$ cat config.mk
export PLATFORM = asap7
export DESIGN_NAME = fieldbuf_arb
export DESIGN_NICKNAME = d
export VERILOG_FILES = /design/src/rtl/fieldbuf_pkg.sv /design/src/rtl/fieldbuf_rr2.sv /design/src/rtl/fieldbuf_arb.sv
export SDC_FILE = /design/constraint.sdc
export NUM_CORES = 1
export LEC_CHECK = 0
export ABC_AREA = 0
export BUFFER_PORTS_ARGS = -buffer_cell BUFx2_ASAP7_75t_R
export CORE_ASPECT_RATIO = 1.25
export CORE_MARGIN = 1
export CORE_UTILIZATION = 41
export CORNER = TC
export CTS_CLUSTER_SIZE = 8
export DETAILED_ROUTE_END_ITERATION = 8
export PLACE_DENSITY = 0.83
export REMOVE_ABC_BUFFERS = 1
export SYNTH_ARGS = -nofsm -noshare
export SYNTH_HDL_FRONTEND = slang
export SYNTH_HIERARCHICAL = 1
export SYNTH_MINIMUM_KEEP_SIZE = 0
export SYNTH_SLANG_ARGS = --single-unit
$ cat constraint.sdc
# times in ps, capacitances in fF
create_clock -name clk -period 245 [get_ports clk]
set_input_delay 36.75 -clock clk [delete_from_list [all_inputs] [get_ports clk]]
set_output_delay 36.75 -clock clk [all_outputs]
set_load 0.5 [all_outputs]
$ cat src/rtl/fieldbuf_pkg.sv
// Shared width constants, FSM state encoding and last-served encoding for the
// field buffer arbiter.
package fieldbuf_pkg;

  localparam int BUFP_W   = 3;
  localparam int FIELDP_W = 5;
  localparam int BUFFER_W = 8;

  typedef enum logic [1:0] {
    IDLE    = 2'd0,
    SERVE_C = 2'd1,
    SERVE_H = 2'd2
  } arb_state_e;

  // Encoding of the last-served pointer
  localparam logic LAST_C = 1'b0;
  localparam logic LAST_H = 1'b1;

endpackage

$ cat src/rtl/fieldbuf_rr2.sv
// Two-way round-robin picker: a sole requester wins, a tie goes to the side
// that was not served last. win[0] = core, win[1] = host.
module fieldbuf_rr2
  import fieldbuf_pkg::*;
(
  input  logic       c_req,
  input  logic       h_req,
  input  logic       last_h,
  output logic [1:0] win
);

  always_comb begin
    win = 2'b00;
    if (c_req && h_req) begin
      win = (last_h == LAST_H) ? 2'b01 : 2'b10;
    end else if (c_req) begin
      win = 2'b01;
    end else if (h_req) begin
      win = 2'b10;
    end
  end

endmodule

$ cat src/rtl/fieldbuf_arb.sv
// Core/host arbiter for a single-port field buffer memory.
// Optional host exclusive lock: define FIELDBUF_ARB_HOST_LOCK_EN.
module fieldbuf_arb
  import fieldbuf_pkg::*;
#(
  parameter int BUFP_WIDTH   = BUFP_W,
  parameter int FIELDP_WIDTH = FIELDP_W,
  parameter int BUFFER_WIDTH = BUFFER_W
) (
  input  logic                               clk,
  input  logic                               rst_n,
  input  logic                               c_req,
  input  logic                               c_we,
  input  logic [BUFP_WIDTH-1:0]              c_bufp,
  input  logic [FIELDP_WIDTH-1:0]            c_fieldp,
  input  logic [BUFFER_WIDTH-1:0]            c_wdata,
  output logic                               c_gnt,
  output logic                               c_rvalid,
  output logic [BUFFER_WIDTH-1:0]            c_rdata,
  input  logic                               h_req,
  input  logic                               h_we,
  input  logic [BUFP_WIDTH-1:0]              h_bufp,
  input  logic [FIELDP_WIDTH-1:0]            h_fieldp,
  input  logic [BUFFER_WIDTH-1:0]            h_wdata,
  input  logic                               h_lock,
  output logic                               h_gnt,
  output logic                               h_rvalid,
  output logic [BUFFER_WIDTH-1:0]            h_rdata,
  output logic                               mem_en,
  output logic                               mem_we,
  output logic [BUFP_WIDTH+FIELDP_WIDTH-1:0] mem_adr,
  output logic [BUFFER_WIDTH-1:0]            mem_wdata,
  input  logic [BUFFER_WIDTH-1:0]            mem_rdata,
  output logic [1:0]                         dbg_state
);

  localparam int ADR_W = BUFP_WIDTH + FIELDP_WIDTH;

  // Handshake: a requester holds req and its attributes until it samples gnt
  // high; the request is latched in IDLE and served in the following cycle, a
  // req still high after gnt is a new request, and req is not looked at while
  // serving. A read returns rvalid/rdata exactly one cycle after gnt.

  arb_state_e               state_q, state_d;
  logic                     op_we_q;
  logic [ADR_W-1:0]         op_adr_q;
  logic [BUFFER_WIDTH-1:0]  op_wdata_q;
  logic                     last_h_q;
  logic                     rv_c_q, rv_h_q;
  logic                     c_elig;
  logic [1:0]               win;

`ifdef FIELDBUF_ARB_HOST_LOCK_EN
  logic lock_q;

  // The IDLE cycle that sees h_lock low releases the core in that same cycle
  assign c_elig = c_req & ~(lock_q & h_lock);

  always_ff @(posedge clk or negedge rst_n) begin
    if (!rst_n) begin
      lock_q <= 1'b0;
    end else if (state_q == IDLE) begin
      if (!h_lock) begin
        lock_q <= 1'b0;
      end else if (win[1]) begin
        lock_q <= 1'b1;
      end
    end
  end
`else
  logic unused_h_lock;

  assign unused_h_lock = h_lock;
  assign c_elig        = c_req;
`endif

  fieldbuf_rr2 u_rr2 (
    .c_req  (c_elig),
    .h_req  (h_req),
    .last_h (last_h_q),
    .win    (win)
  );

  always_comb begin
    state_d = state_q;
    unique case (state_q)
      IDLE: begin
        if (win[0]) begin
          state_d = SERVE_C;
        end else if (win[1]) begin
          state_d = SERVE_H;
        end
      end
      SERVE_C: state_d = IDLE;
      SERVE_H: state_d = IDLE;
      default: state_d = IDLE;
    endcase
  end

  always_ff @(posedge clk or negedge rst_n) begin
    if (!rst_n) begin
      state_q    <= IDLE;
      op_we_q    <= 1'b0;
      op_adr_q   <= '0;
      op_wdata_q <= '0;
      last_h_q   <= LAST_H;
      rv_c_q     <= 1'b0;
      rv_h_q     <= 1'b0;
    end else begin
      state_q <= state_d;
      rv_c_q  <= (state_q == SERVE_C) && !op_we_q;
      rv_h_q  <= (state_q == SERVE_H) && !op_we_q;
      if (state_q == IDLE) begin
        if (win[0]) begin
          op_we_q    <= c_we;
          op_adr_q   <= {c_bufp, c_fieldp};
          op_wdata_q <= c_wdata;
          last_h_q   <= LAST_C;
        end else if (win[1]) begin
          op_we_q    <= h_we;
          op_adr_q   <= {h_bufp, h_fieldp};
          op_wdata_q <= h_wdata;
          last_h_q   <= LAST_H;
        end
      end
    end
  end

  assign c_gnt     = (state_q == SERVE_C);
  assign h_gnt     = (state_q == SERVE_H);
  assign mem_en    = c_gnt | h_gnt;
  assign mem_we    = mem_en & op_we_q;
  assign mem_adr   = op_adr_q;
  assign mem_wdata = op_wdata_q;

  // Read data is forced to zero outside its valid cycle
  assign c_rvalid  = rv_c_q;
  assign h_rvalid  = rv_h_q;
  assign c_rdata   = rv_c_q ? mem_rdata : '0;
  assign h_rdata   = rv_h_q ? mem_rdata : '0;
  assign dbg_state = state_q;

endmodule

---- Word level (Yosys, flattened, before mapping) ----
Index checks and enable logic that the tools add are counted.
storage, ports and cells
  register bits ........................... 22
  latch bits .............................. 0
  RAM bits ................................ 0
  memory bits (read-only) ................. 0
  input bits .............................. 47
  output and inout port bits .............. 40
  logic and storage cells ................. 36
  memories kept ........................... 0
operators by class
  add/sub/neg operators ................... 0
  multiply operators ...................... 0
  div/mod/pow operators ................... 0
  $lt $le $gt $ge ......................... 0
  eq/ne operators ......................... 3
  shifts and indexed selects .............. 0
  mux-type cells .......................... 17
  bitwise operators ....................... 2
  reduce and logical (&&, ||, !) cells .... 7
operators with widths
  operator            count
  $mux 8              6
  $mux 2              7
  $mux 1              4
  $logic_and 1x1->1   3
  $ne 3x1->1 const B  1
  $eq 2x1->1 const B  1
  $eq 2x2->1 const B  1
  $logic_not 2->1     1
  $reduce_and 2->1    1
  $reduce_bool 2->1   1
  $and 1x1->1         1
  $logic_not 1->1     1
  $or 1x1->1          1

---- Logic depth before layout (Yosys ltp) ----
Gate-level depths: netlist of run 1.
  depth in word-level cells ............... 6
  gate-level depth with buffers ........... 8
  gate-level depth less buffers ........... 5

---- Modules after synthesis ----
Netlist of run 1, hierarchy kept.
by module, submodules not included
  module        times used  cells each  area an instance (um2)  sequential area each (um2)
  fieldbuf_arb  1           148         19.085                  8.340
  fieldbuf_rr2  1           3           0.277                   0.000

---- Worst setup path before layout of run 1 ----
Ideal clock, no wire load.
  path type ............................... flip-flop to flip-flop
  from .................................... reg last_h_q
  to ...................................... reg op_we_q
  library setup time ...................... 24.9 ps
  data arrival time ....................... 228.9 ps
  required time ........................... 220.1 ps
  setup slack ............................. -8.8 ps
  stages on the path, launching flop included .. 9
  path buffers ............................ 3
  period minus slack after synthesis ...... 253.8 ps
  cell sequence ........................... DFFASRHQNx1 INVx1 OA21x2 BUFx6f NOR2x1 OR3x1 BUFx6f BUFx12f AOI21x1
between the ends
  cells in the longest elaborated chain, start to end .. 4
  elaborated cells between the ends (all ways) .. 5
  classes of those cells .................. mux (3); reduce/logical (2)
RTL lines
  element                      RTL line             text
  from (decl)                  fieldbuf_arb.sv:48   logic last_h_q;
  from (signal assigned)       fieldbuf_arb.sv:106  last_h_q <= LAST_H;
  from (signal assigned)       fieldbuf_arb.sv:118  last_h_q <= LAST_C;
  from (signal assigned)       fieldbuf_arb.sv:123  last_h_q <= LAST_H;
  $mux 2 *                     fieldbuf_rr2.sv:15   win = (last_h == LAST_H) ? 2'b01 : 2'b10;
  $mux 2 *                     fieldbuf_rr2.sv:14   if (c_req && h_req) begin
  net win[0]                   fieldbuf_arb.sv:51   logic [1:0] win;
  $reduce_bool 2->1 (no line)  --
  $reduce_and 2->1 (no line)   --
  to (signal assigned)         fieldbuf_arb.sv:115  op_we_q <= c_we;
  to (signal assigned)         fieldbuf_arb.sv:120  op_we_q <= h_we;
  to (decl)                    fieldbuf_arb.sv:45   logic op_we_q;
The timed path passes the listed nets; every way through them passes the cells marked *.
A chain may end at the register's enable or synchronous reset.

---- Worst setup path after layout of run 1 ----
  from .................................... reg last_h_q
  to ...................................... reg op_wdata_q[1], in the netlist mem_wdata[1]
between the ends
  cells in the longest elaborated chain, start to end .. 4
  elaborated cells between the ends (all ways) .. 5
  classes of those cells .................. mux (3); reduce/logical (2)
RTL lines
  element                      RTL line             text
  $mux 2 *                     fieldbuf_rr2.sv:15
  $mux 2 *                     fieldbuf_rr2.sv:14
  net win[0]                   fieldbuf_arb.sv:51
  $reduce_bool 2->1 (no line)  --
  $reduce_and 2->1 (no line)   --
  to (signal assigned)         fieldbuf_arb.sv:117  op_wdata_q <= c_wdata;
  to (signal assigned)         fieldbuf_arb.sv:122  op_wdata_q <= h_wdata;
  to (decl)                    fieldbuf_arb.sv:47   logic [BUFFER_WIDTH-1:0] op_wdata_q;
Marked as above.

==> metrics, run 1 <==
number of violations of the max-capacitance limit 0; most common cell after layout, fill and taps aside BUFx2; flop-to-flop setup slack -2 ps; number of hold violations in the final report 0; footprint of the multi-input gates 8.25 µm²; ys flop type DFFASRHQNx1; CP dominant cell by count OA211x2; synthesis-to-layout area growth 46.9%; aggregate global routing overflow 0; Max Freq 4040 MHz; Max Buffers Root-to-Sink 2; Overall Global Routing Usage roughly 6.6%; violated checks setup timing; number of failing setup endpoints in the final timing report 12; die width 8.15 µm; number of warnings issued by yosys 33; cell with the largest stage delay on the worst path DFFASRHQNx1; Vias 1,609; count of buffering cells on the critical path with inverters included 1; Final #Nets just over 300; count of nets left with antenna violations after detail routing 0; Final Skew 3.95 ps; Seq. cell area about 8.3 µm²; detailed-route DRC error count 0; cell type with the largest total area after synthesis DFFASRHQNx1; leakage power total 21.3 nW; worst IR drop on VDD 0.00329 V; top fanout value on the critical path 17; HP Class in -> async; share of final-layout standard cells stronger than drive strength 1 between 50% and 60%; TritonCTS clock tree done; number of clock sinks 22; power density cells 19,100 mW/mm²; Final Wtd Congestion 0.515; start-to-end type of the worst setup path reg -> reg; DR WL/cell 1.29 µm; area inside the core boundary 46.1 µm²; initial core utilization 42.0%; number of instances in the synthesized netlist 151; dpl hpwl roughly 350 µm; global-route wire length before repair approximately 660 µm; number of fillers in the final layout 262; detailed router's first-iteration violation count 11; run status finished with violations; Crit path max-delay family compound AO/OA/AOI/OAI gates; share of the clock period used by the worst path after layout 101%; area of placed instances 27.8 µm²; Critical Path Source Type register; Period minus WS final 247 ps; share of synthesized area occupied by flip-flops and latches 43.1%; die outline height approximately 9.7 µm; most frequent cells in the layout 88 x BUFx2, 37 x INVx1, 22 x DFFASRHQNx1, 22 x TIEHIx1; endpoint type of the worst setup path register; largest cells by area after synthesis DFFASRHQNx1 43%, AOI21x1 11%, OA211x2 11%; row count 28; Post-Synthesis Mean Instance Area 0.128 µm²; total wire length after detailed routing 411 µm; vias in the first global route 1,618; Final TNS setup -13.2 ps; clock insertion delay at the later pin of the skew report 46 ps; number of top-level pins 87; area of the die 78.9 µm²; Slew Viols, Final 0; setup repair after global routing missed its margin true; CP Data Arrival Time between 200 and 300 ps; deepest level of the CTS H-tree 1; DRT Pass-1 Iters 2; Clock transition at path regs between 30 and 40 ps; routed via count divided by cell count slightly above 5; asr flop ratio synth 100%; Yosys reg bits 22; antenna diode count 0; Cell Area, Synth 19.4 µm²; headroom to the max-slew limit 69.2%; peak per-stage delay on the critical path 66 ps; cells along the critical path INVx1 -> OA21x2 -> OA211x2 -> OA211x2 -> AOI21x1; required time at the endpoint of the critical path 273 ps; maximum number of pins on one net before global-route repair 37; Worst Max-Slew Pin Slew 98.7 ps; number of distinct library cells after synthesis 17; min setup slack post-route -2.29 ps; Layout Cell Area excl Fill around 28 µm²; share of Yosys cell area claimed by the top area cell type 43.1%; Num CTS Buffers 3; filler-free cell count of the finished design roughly 320; IO buf count 85; master cell of the clock root buffer BUFx2; total instance count after detailed placement 312
[per-layer routing]
metal | track usage [%] | wire length (µm)
M6 | 0 | 0
M4 | 4.22 | 62
M5 | 3.17 | 26
M2 | 11.1 | 124
M7 | 0 | 0
M3 | 13.9 | 197
[Yosys cell counts (2+ instances only)]
cell type	instances
DFFASRHQNx1	22
AOI21x1	19
AND2x2	19
INVx1	37
NAND2x1	17
BUFx2	2
AND3x1	3
BUFx6f	3
OA211x2	18
INVx2	3
NOR2x1	2
[cell families (layout without fill, tap and decap cells)]
group	count (synthesis)	in the layout	synth area share [%]
xor gates and xnor gates	1	1	0.828
buffers and inverters	47	137	14.1
AOI/OAI and AO/OA	38	38	22.8
DFF	22	22	43.1
and+or+nand+nor	42	42	19.0
other	1	22	0.226
[report_power, final]
part	total (mW)	leakage (nW)	switching (mW)	internal (mW)
clock	0.0421	0.205	0.0293	0.0128
sequential	0.215	3.96	0.0375	0.178
combinational	0.285	17.1	0.128	0.157
[metrics by stage]
step	total power [mW]	hold slack [ps]	worst slack [ps]	utilization (%)
3_3_place_gp	0.495	54.4	2.65	60.3
4_1_cts	0.544	12.2	-2.22	61.3
2_1_floorplan	0.378	10.1	-86.3	-
5_1_grt	0.568	12.8	-8.37	61.7
3_5_place_dp	0.500	54.4	0.474	60.3
6_report	0.543	10.5	-2.29	61.7
[timing repair]
action                                  4_1_cts  5_1_grt
gates resized for setup                       1        3
setup buffers                                 1        1
hold buffers                                  1        0
hold endpoints to repair                     21        0
pin swaps                                     1        0
endpoints found under the setup margin        4       19
[sequential cells by signal (all words and copies together), names as in the netlist]
register and cells:
h_rvalid 1, c_rvalid 1, dbg_state 2, mem_wdata 8, mem_adr 8, last_h_q 1
op_we_q 1
[cell type report]
class                   count  area share, %
flip-flops and latches     22           29.3
multi-input cells          81           29.0
repair buffers             94           25.4
inverters                  40           6.41
well taps                  56           5.74
tie cells                  22           3.38
clock buffers               3          0.769
[worst paths after layout]
path	startpoint	end	cells after the start
min in group clk	h_wdata[6]	mem_wdata[6]$_DFFE_PN0P_	4
max in group asynchronous	rst_n	last_h_q$_DFFE_PN1P_	2
worst max-delay path	last_h_q$_DFFE_PN1P_	mem_wdata[1]$_DFFE_PN0P_	5
worst max register to register	last_h_q$_DFFE_PN1P_	mem_wdata[1]$_DFFE_PN0P_	5
worst min register to register	mem_wdata[0]$_DFFE_PN0P_	mem_wdata[0]$_DFFE_PN0P_	1
worst min-delay path	rst_n	mem_adr[2]$_DFFE_PN0P_	2
[worst reg2reg max path: stages (launching register included)]
cell	delay [ps]
DFFASRHQNx1	66
INVx1	16
OA21x2	31
OA211x2	52
OA211x2	50
AOI21x1	14
No activity file was read; power rests on OpenSTA's default activity.
==> run 2: changes to the inputs <==
--- a/config.mk
+++ b/config.mk
@@ -14,6 +14,7 @@
 export CTS_CLUSTER_SIZE = 8
 export DETAILED_ROUTE_END_ITERATION = 8
 export PLACE_DENSITY = 0.83
+export RECOVER_POWER = 25
 export REMOVE_ABC_BUFFERS = 1
 export SYNTH_ARGS = -nofsm -noshare
 export SYNTH_HDL_FRONTEND = slang
==> constraint.sdc (replaced) <==
# times in ps, capacitances in fF
create_clock -name clk -period 245 [get_ports clk]
set_input_delay 36.75 -clock clk [delete_from_list [all_inputs] [get_ports clk]]
set_output_delay 36.75 -clock clk [all_outputs]
set_load 10 [all_outputs]
==> metrics, run 2 (synthesis results as in run 1) <==
Logic pwr share roughly 67%; Worst Hold Margin around 11 ps; power share of the sequential group 27.5%; share of final-layout standard cells stronger than drive strength 1 a little over half; setup repair after global routing missed its margin true; net switching power approximately 0.43 mW; vias in the first global route 1,709; clock insertion delay at the later pin of the skew report 46 ps; filler-free cell count of the finished design around 320; violated checks setup timing; required time at the endpoint of the critical path 208 ps; Max Buffers Root-to-Sink 2; number of fillers in the final layout 268; utilization of the core after routing 61.8%; Period minus WS final around 250 ps; DRT Pass-1 Iters 3; Final TNS setup -23.3 ps; count of buffering cells on the critical path with inverters included 2; top fanout value on the critical path 5; flop-to-flop setup slack -2 ps; Worst Max-Slew Pin Slew 100 ps; Crit path max-delay family flip-flops; clock network fraction of total power 5.3%; detailed-route DRC error count 0; routed via count divided by cell count 5.03; worst setup timing slack at the placement stage 0.330 ps; number of failing setup endpoints in the final timing report 7; Overall Global Routing Usage 6.72%; Seq. cell area 8.34 µm²; cell with the largest stage delay on the worst path DFFASRHQNx1; footprint of the multi-input gates 8.31 µm²; dpl hpwl 354 µm; global routing usage on M4 around 4.3%; Clock transition at path regs between 30 and 40 ps; start-to-end type of the worst setup path reg -> out; Final Skew 4.01 ps; post-CTS setup buffers 0; M2 WL 132 µm; run status finished with violations; endpoint type of the worst setup path primary output; global-route wire length before repair 680 µm; TritonCTS clock tree done; Num CTS Buffers 3; antenna diode count 0; most common cell after layout, fill and taps aside BUFx2; synthesis-to-layout area growth 47.2%; Internal Dissipation 0.360 mW; aggregate global routing overflow 0; GR Util M2 11.3%; Vias 1,589; number of clock sinks 22; CP Data Arrival Time 218 ps; most frequent cells in the layout 86 x BUFx2, 35 x INVx1, 22 x DFFASRHQNx1, 22 x TIEHIx1, 19 x AOI21x1; master cell of the clock root buffer BUFx2; maximum number of pins on one net before global-route repair 37; Layout Cell Area excl Fill 28.5 µm²; Critical Path Source Type register; number of violations of the max-capacitance limit 0; detailed router's first-iteration violation count 11; Final #Nets 309; count of nets left with antenna violations after detail routing 0; grt peak-use layer M3; M3 routing resource usage after global routing 14.3%; row count 28; number of top-level pins 87; initial core utilization about two fifths; sum of M4 wire segment lengths after detailed routing 61 µm; die width 8.15 µm; min setup slack post-route -9.84 ps; DR WL/cell 1.34 µm; deepest level of the CTS H-tree 1; area of the die 78.9 µm²; total instance count after detailed placement 312; headroom to the max-slew limit 68.7%; total power 0.787 mW; share of the clock period used by the worst path after layout 104%; IO buf count 85; number of hold violations in the final report 0; M3 WL post-DR 203 µm; area of placed instances 27.8 µm²; Slew Viols, Final 0; area inside the core boundary 46.1 µm²; peak per-stage delay on the critical path roughly 67 ps; power density cells about 28,000 mW/mm²; net switching share of the total power a little over half; total wire length after detailed routing 424 µm; worst IR drop on VDD 0.00361 V; Max Freq 3920 MHz; leakage power total 21.6 nW; HP Class in -> async; Final Wtd Congestion ~0.51; die outline height 9.68 µm; cells along the critical path BUFx3 -> XOR2x2 -> AND2x4 -> BUFx12f
-- run 2: cell types whose count changed in the layout (fill, tap and decap cells not counted), sizes merged --
cell	previous run	this run
BUF	97	95
-- run 2: final cells by class --
cell class	instances	share of cell area, %
Clock buffer	3	0.767
Sequential cell	22	29.3
Tie cell	22	3.38
Multi-Input combinational cell	81	29.2
Inverter	40	6.39
Timing Repair Buffer	92	25.3
Tap cell	56	5.73
-- run 2: worst register-to-register path, stage delays in order (launching register included) --
cell and delay [ps]:
DFFASRHQNx1 67, INVx1 19, OA21x2 30, BUFx6f 33, NAND2x1 28, OA211x2 39
AOI21x1 13
-- run 2: what timing repair did --
item,in CTS,in global routing
hold buffers,1,0
cloned,0,0
pin swaps,1,1
endpoints found under the setup margin,8,35
endpoints found under the hold margin,21,0
resized for setup,7,5
-- run 2: per-layer routing --
layer  vias to the layer above  part of all wire (%)
M1                         661                     -
M2                         794                    31
M3                         100                    48
M4                          34                    14
M5                           0                   6.4
M6                           0                     0
M7                           -                     0
-- run 2: power groups by stage --
stage	clock (mW)	combinational (mW)	sequential (mW)
finish	0.0421	0.529	0.216
global route	0.0456	0.547	0.220
CTS	0.0432	0.530	0.217
detailed placement	0	0.514	0.221
global placement	0	0.510	0.219
floorplan	0	0.392	0.219
-- run 2: worst paths after layout --
check	from	to	cells past startpoint
worst max-delay path	dbg_state[0]$_DFFE_PN0P_	mem_we	4
worst min-delay path	rst_n	mem_adr[2]$_DFFE_PN0P_	2
worst max register to register	last_h_q$_DFFE_PN1P_	mem_adr[2]$_DFFE_PN0P_	6
worst min register to register	mem_adr[6]$_DFFE_PN0P_	mem_adr[6]$_DFFE_PN0P_	1
max in group asynchronous	rst_n	last_h_q$_DFFE_PN1P_	2
min in group clk	h_wdata[6]	mem_wdata[6]$_DFFE_PN0P_	4
==> run 3: changes to the inputs <==
--- a/config.mk
+++ b/config.mk
@@ -9,11 +9,11 @@
 export BUFFER_PORTS_ARGS = -buffer_cell BUFx2_ASAP7_75t_R
 export CORE_ASPECT_RATIO = 1.25
 export CORE_MARGIN = 1
-export CORE_UTILIZATION = 41
+export CORE_UTILIZATION = 29
 export CORNER = TC
 export CTS_CLUSTER_SIZE = 8
 export DETAILED_ROUTE_END_ITERATION = 8
-export PLACE_DENSITY = 0.83
+export PLACE_DENSITY = 0.65
 export RECOVER_POWER = 25
 export REMOVE_ABC_BUFFERS = 1
 export SYNTH_ARGS = -nofsm -noshare
==> metrics, run 3 (synthesis results as in run 1) <==
filler-free cell count of the finished design roughly 330; CP Data Arrival Time 216 ps; Layout Cell Area excl Fill 29.0 µm²; utilization of the core after routing 45.0%; total instance count after detailed placement 323; Final #Nets 310; number of hold violations in the final report 0; count of nets left with antenna violations after detail routing 0; deepest level of the CTS H-tree 1; required time at the endpoint of the critical path 208 ps; dpl hpwl 363 µm; Max Freq 3950 MHz; TritonCTS clock tree done; headroom to the max-slew limit 69.3%; total wire length after detailed routing 431 µm; number of violations of the max-capacitance limit 0; HP Class in -> async; run status finished with violations; share of final-layout standard cells stronger than drive strength 1 53.8%; worst reg2reg path endpoint mem_wdata[7]$_DFFE_PN0P_; vias in the first global route 1,596; violated checks setup timing; Max Buffers Root-to-Sink 2; area of placed instances 28.1 µm²; total power 0.805 mW; setup repair after global routing missed its margin true; aggregate global routing overflow 0; start-to-end type of the worst setup path reg -> out; min setup slack post-route -8.08 ps; DRT Pass-1 Iters 3; master cell of the clock root buffer BUFx2; IO buf count 85; number of failing setup endpoints in the final timing report 8; synthesis-to-layout area growth 49.9%; leakage power total between 20 and 25 nW; worst setup timing slack at the placement stage -1.24 ps; M2 WL 160 µm; global-route wire length before repair 702 µm; DR WL/cell between 1 and 1.5 µm; Clock transition at path regs 38 ps; clock insertion delay at the later pin of the skew report 47 ps; detailed-route DRC error count 0; area of the die 104 µm²; Num CTS Buffers 3; M3 WL post-DR roughly 190 µm; die outline height 11.1 µm; Critical Path Source Type register; Worst Hold Margin 10.8 ps; Worst Max-Slew Pin Slew 98.2 ps; most common cell after layout, fill and taps aside BUFx2; endpoint type of the worst setup path primary output; row count 33; maximum number of pins on one net before global-route repair 23; Overall Global Routing Usage 5.26%; worst IR drop on VDD 0.00359 V; Final Skew between 3 and 4 ps; top fanout value on the critical path 5; Final TNS setup -20.2 ps; detailed router's first-iteration violation count 9; number of top-level pins 87; Period minus WS final around 250 ps; Vias 1,571; launching point of the worst reg2reg path last_h_q$_DFFE_PN1P_; Final Wtd Congestion 0.516; Slew Viols, Final 0; antenna diode count 0; share of the clock period used by the worst path after layout 103%; die width a little over 9 µm; sum of M4 wire segment lengths after detailed routing 56 µm; power density cells ~28,000 mW/mm²; routed via count divided by cell count 4.79; initial core utilization roughly 30%; most frequent cells in the layout 86 x BUFx2, 35 x INVx1, 22 x DFFASRHQNx1, 22 x TIEHIx1, 19 x AOI21x1; area inside the core boundary between 60 and 70 µm²; flop-to-flop setup slack -2 ps; number of clock sinks 22; cells on worst reg2reg path 5
==> run 3: changes by cell type in the layout (fill, tap and decap cells not counted), sizes merged <==
cell | before | now
BUF | 95 | 97
==> run 3: layout make-up <==
type | count | area [µm²]
clock buffers | 4 | 0.394
fillers | 378 | 35.5
inverters | 40 | 1.84
multi-input cells | 81 | 8.31
flip-flops and latches | 22 | 8.34
well taps | 66 | 1.92
tie cells | 22 | 0.962
repair buffers | 93 | 7.25
==> run 3: critical path, cell delays in order (launching register included) <==
cell and delay (ps):
DFFASRHQNx1 65, BUFx3 27, XOR2x2 36, AND2x4 21, BUFx12f 19
==> run 3: metal layers <==
metal,vias to the layer above,GRT usage (%),part of all wire [%]
M3,95,10.1,44
M1,664,-,-
M7,-,0,0
M6,0,0,0
M2,779,10.4,37
M4,33,2.99,13
M5,0,2.37,6.0
==> run 3: worst max-delay path by stage <==
stage / startpoint / endpoint / slack, ps / cells past startpoint
final: dbg_state[0]$_DFFE_PN0P_ / mem_we / -8 / 4
after global routing: dbg_state[0]$_DFFE_PN0P_ / mem_we / -17 / 4
after CTS: dbg_state[0]$_DFFE_PN0P_ / mem_we / -11 / 4
after detailed placement: last_h_q$_DFFE_PN1P_ / mem_wdata[7]$_DFFE_PN0P_ / -1 / 5
after global placement: last_h_q$_DFFE_PN1P_ / op_we_q$_DFFE_PN0P_ / 1 / 5
after floorplan: last_h_q$_DFFE_PN1P_ / last_h_q$_DFFE_PN1P_ / -86 / 5
==> run 3: where the power goes <==
| group | switching (mW) | internal [mW] | total [mW] |
|---|---|---|---|
| logic | 0.361 | 0.170 | 0.531 |
| clock network | 0.0320 | 0.0264 | 0.0584 |
| registers | 0.0380 | 0.178 | 0.216 |
==> run 3: repair_timing <==
action / CTS / global route
setup buffers: 0 / 0
hold endpoints to repair: 21 / 0
pin swaps: 1 / 2
gates resized for setup: 9 / 4
setup endpoints to repair: 16 / 37
hold buffers: 1 / 0
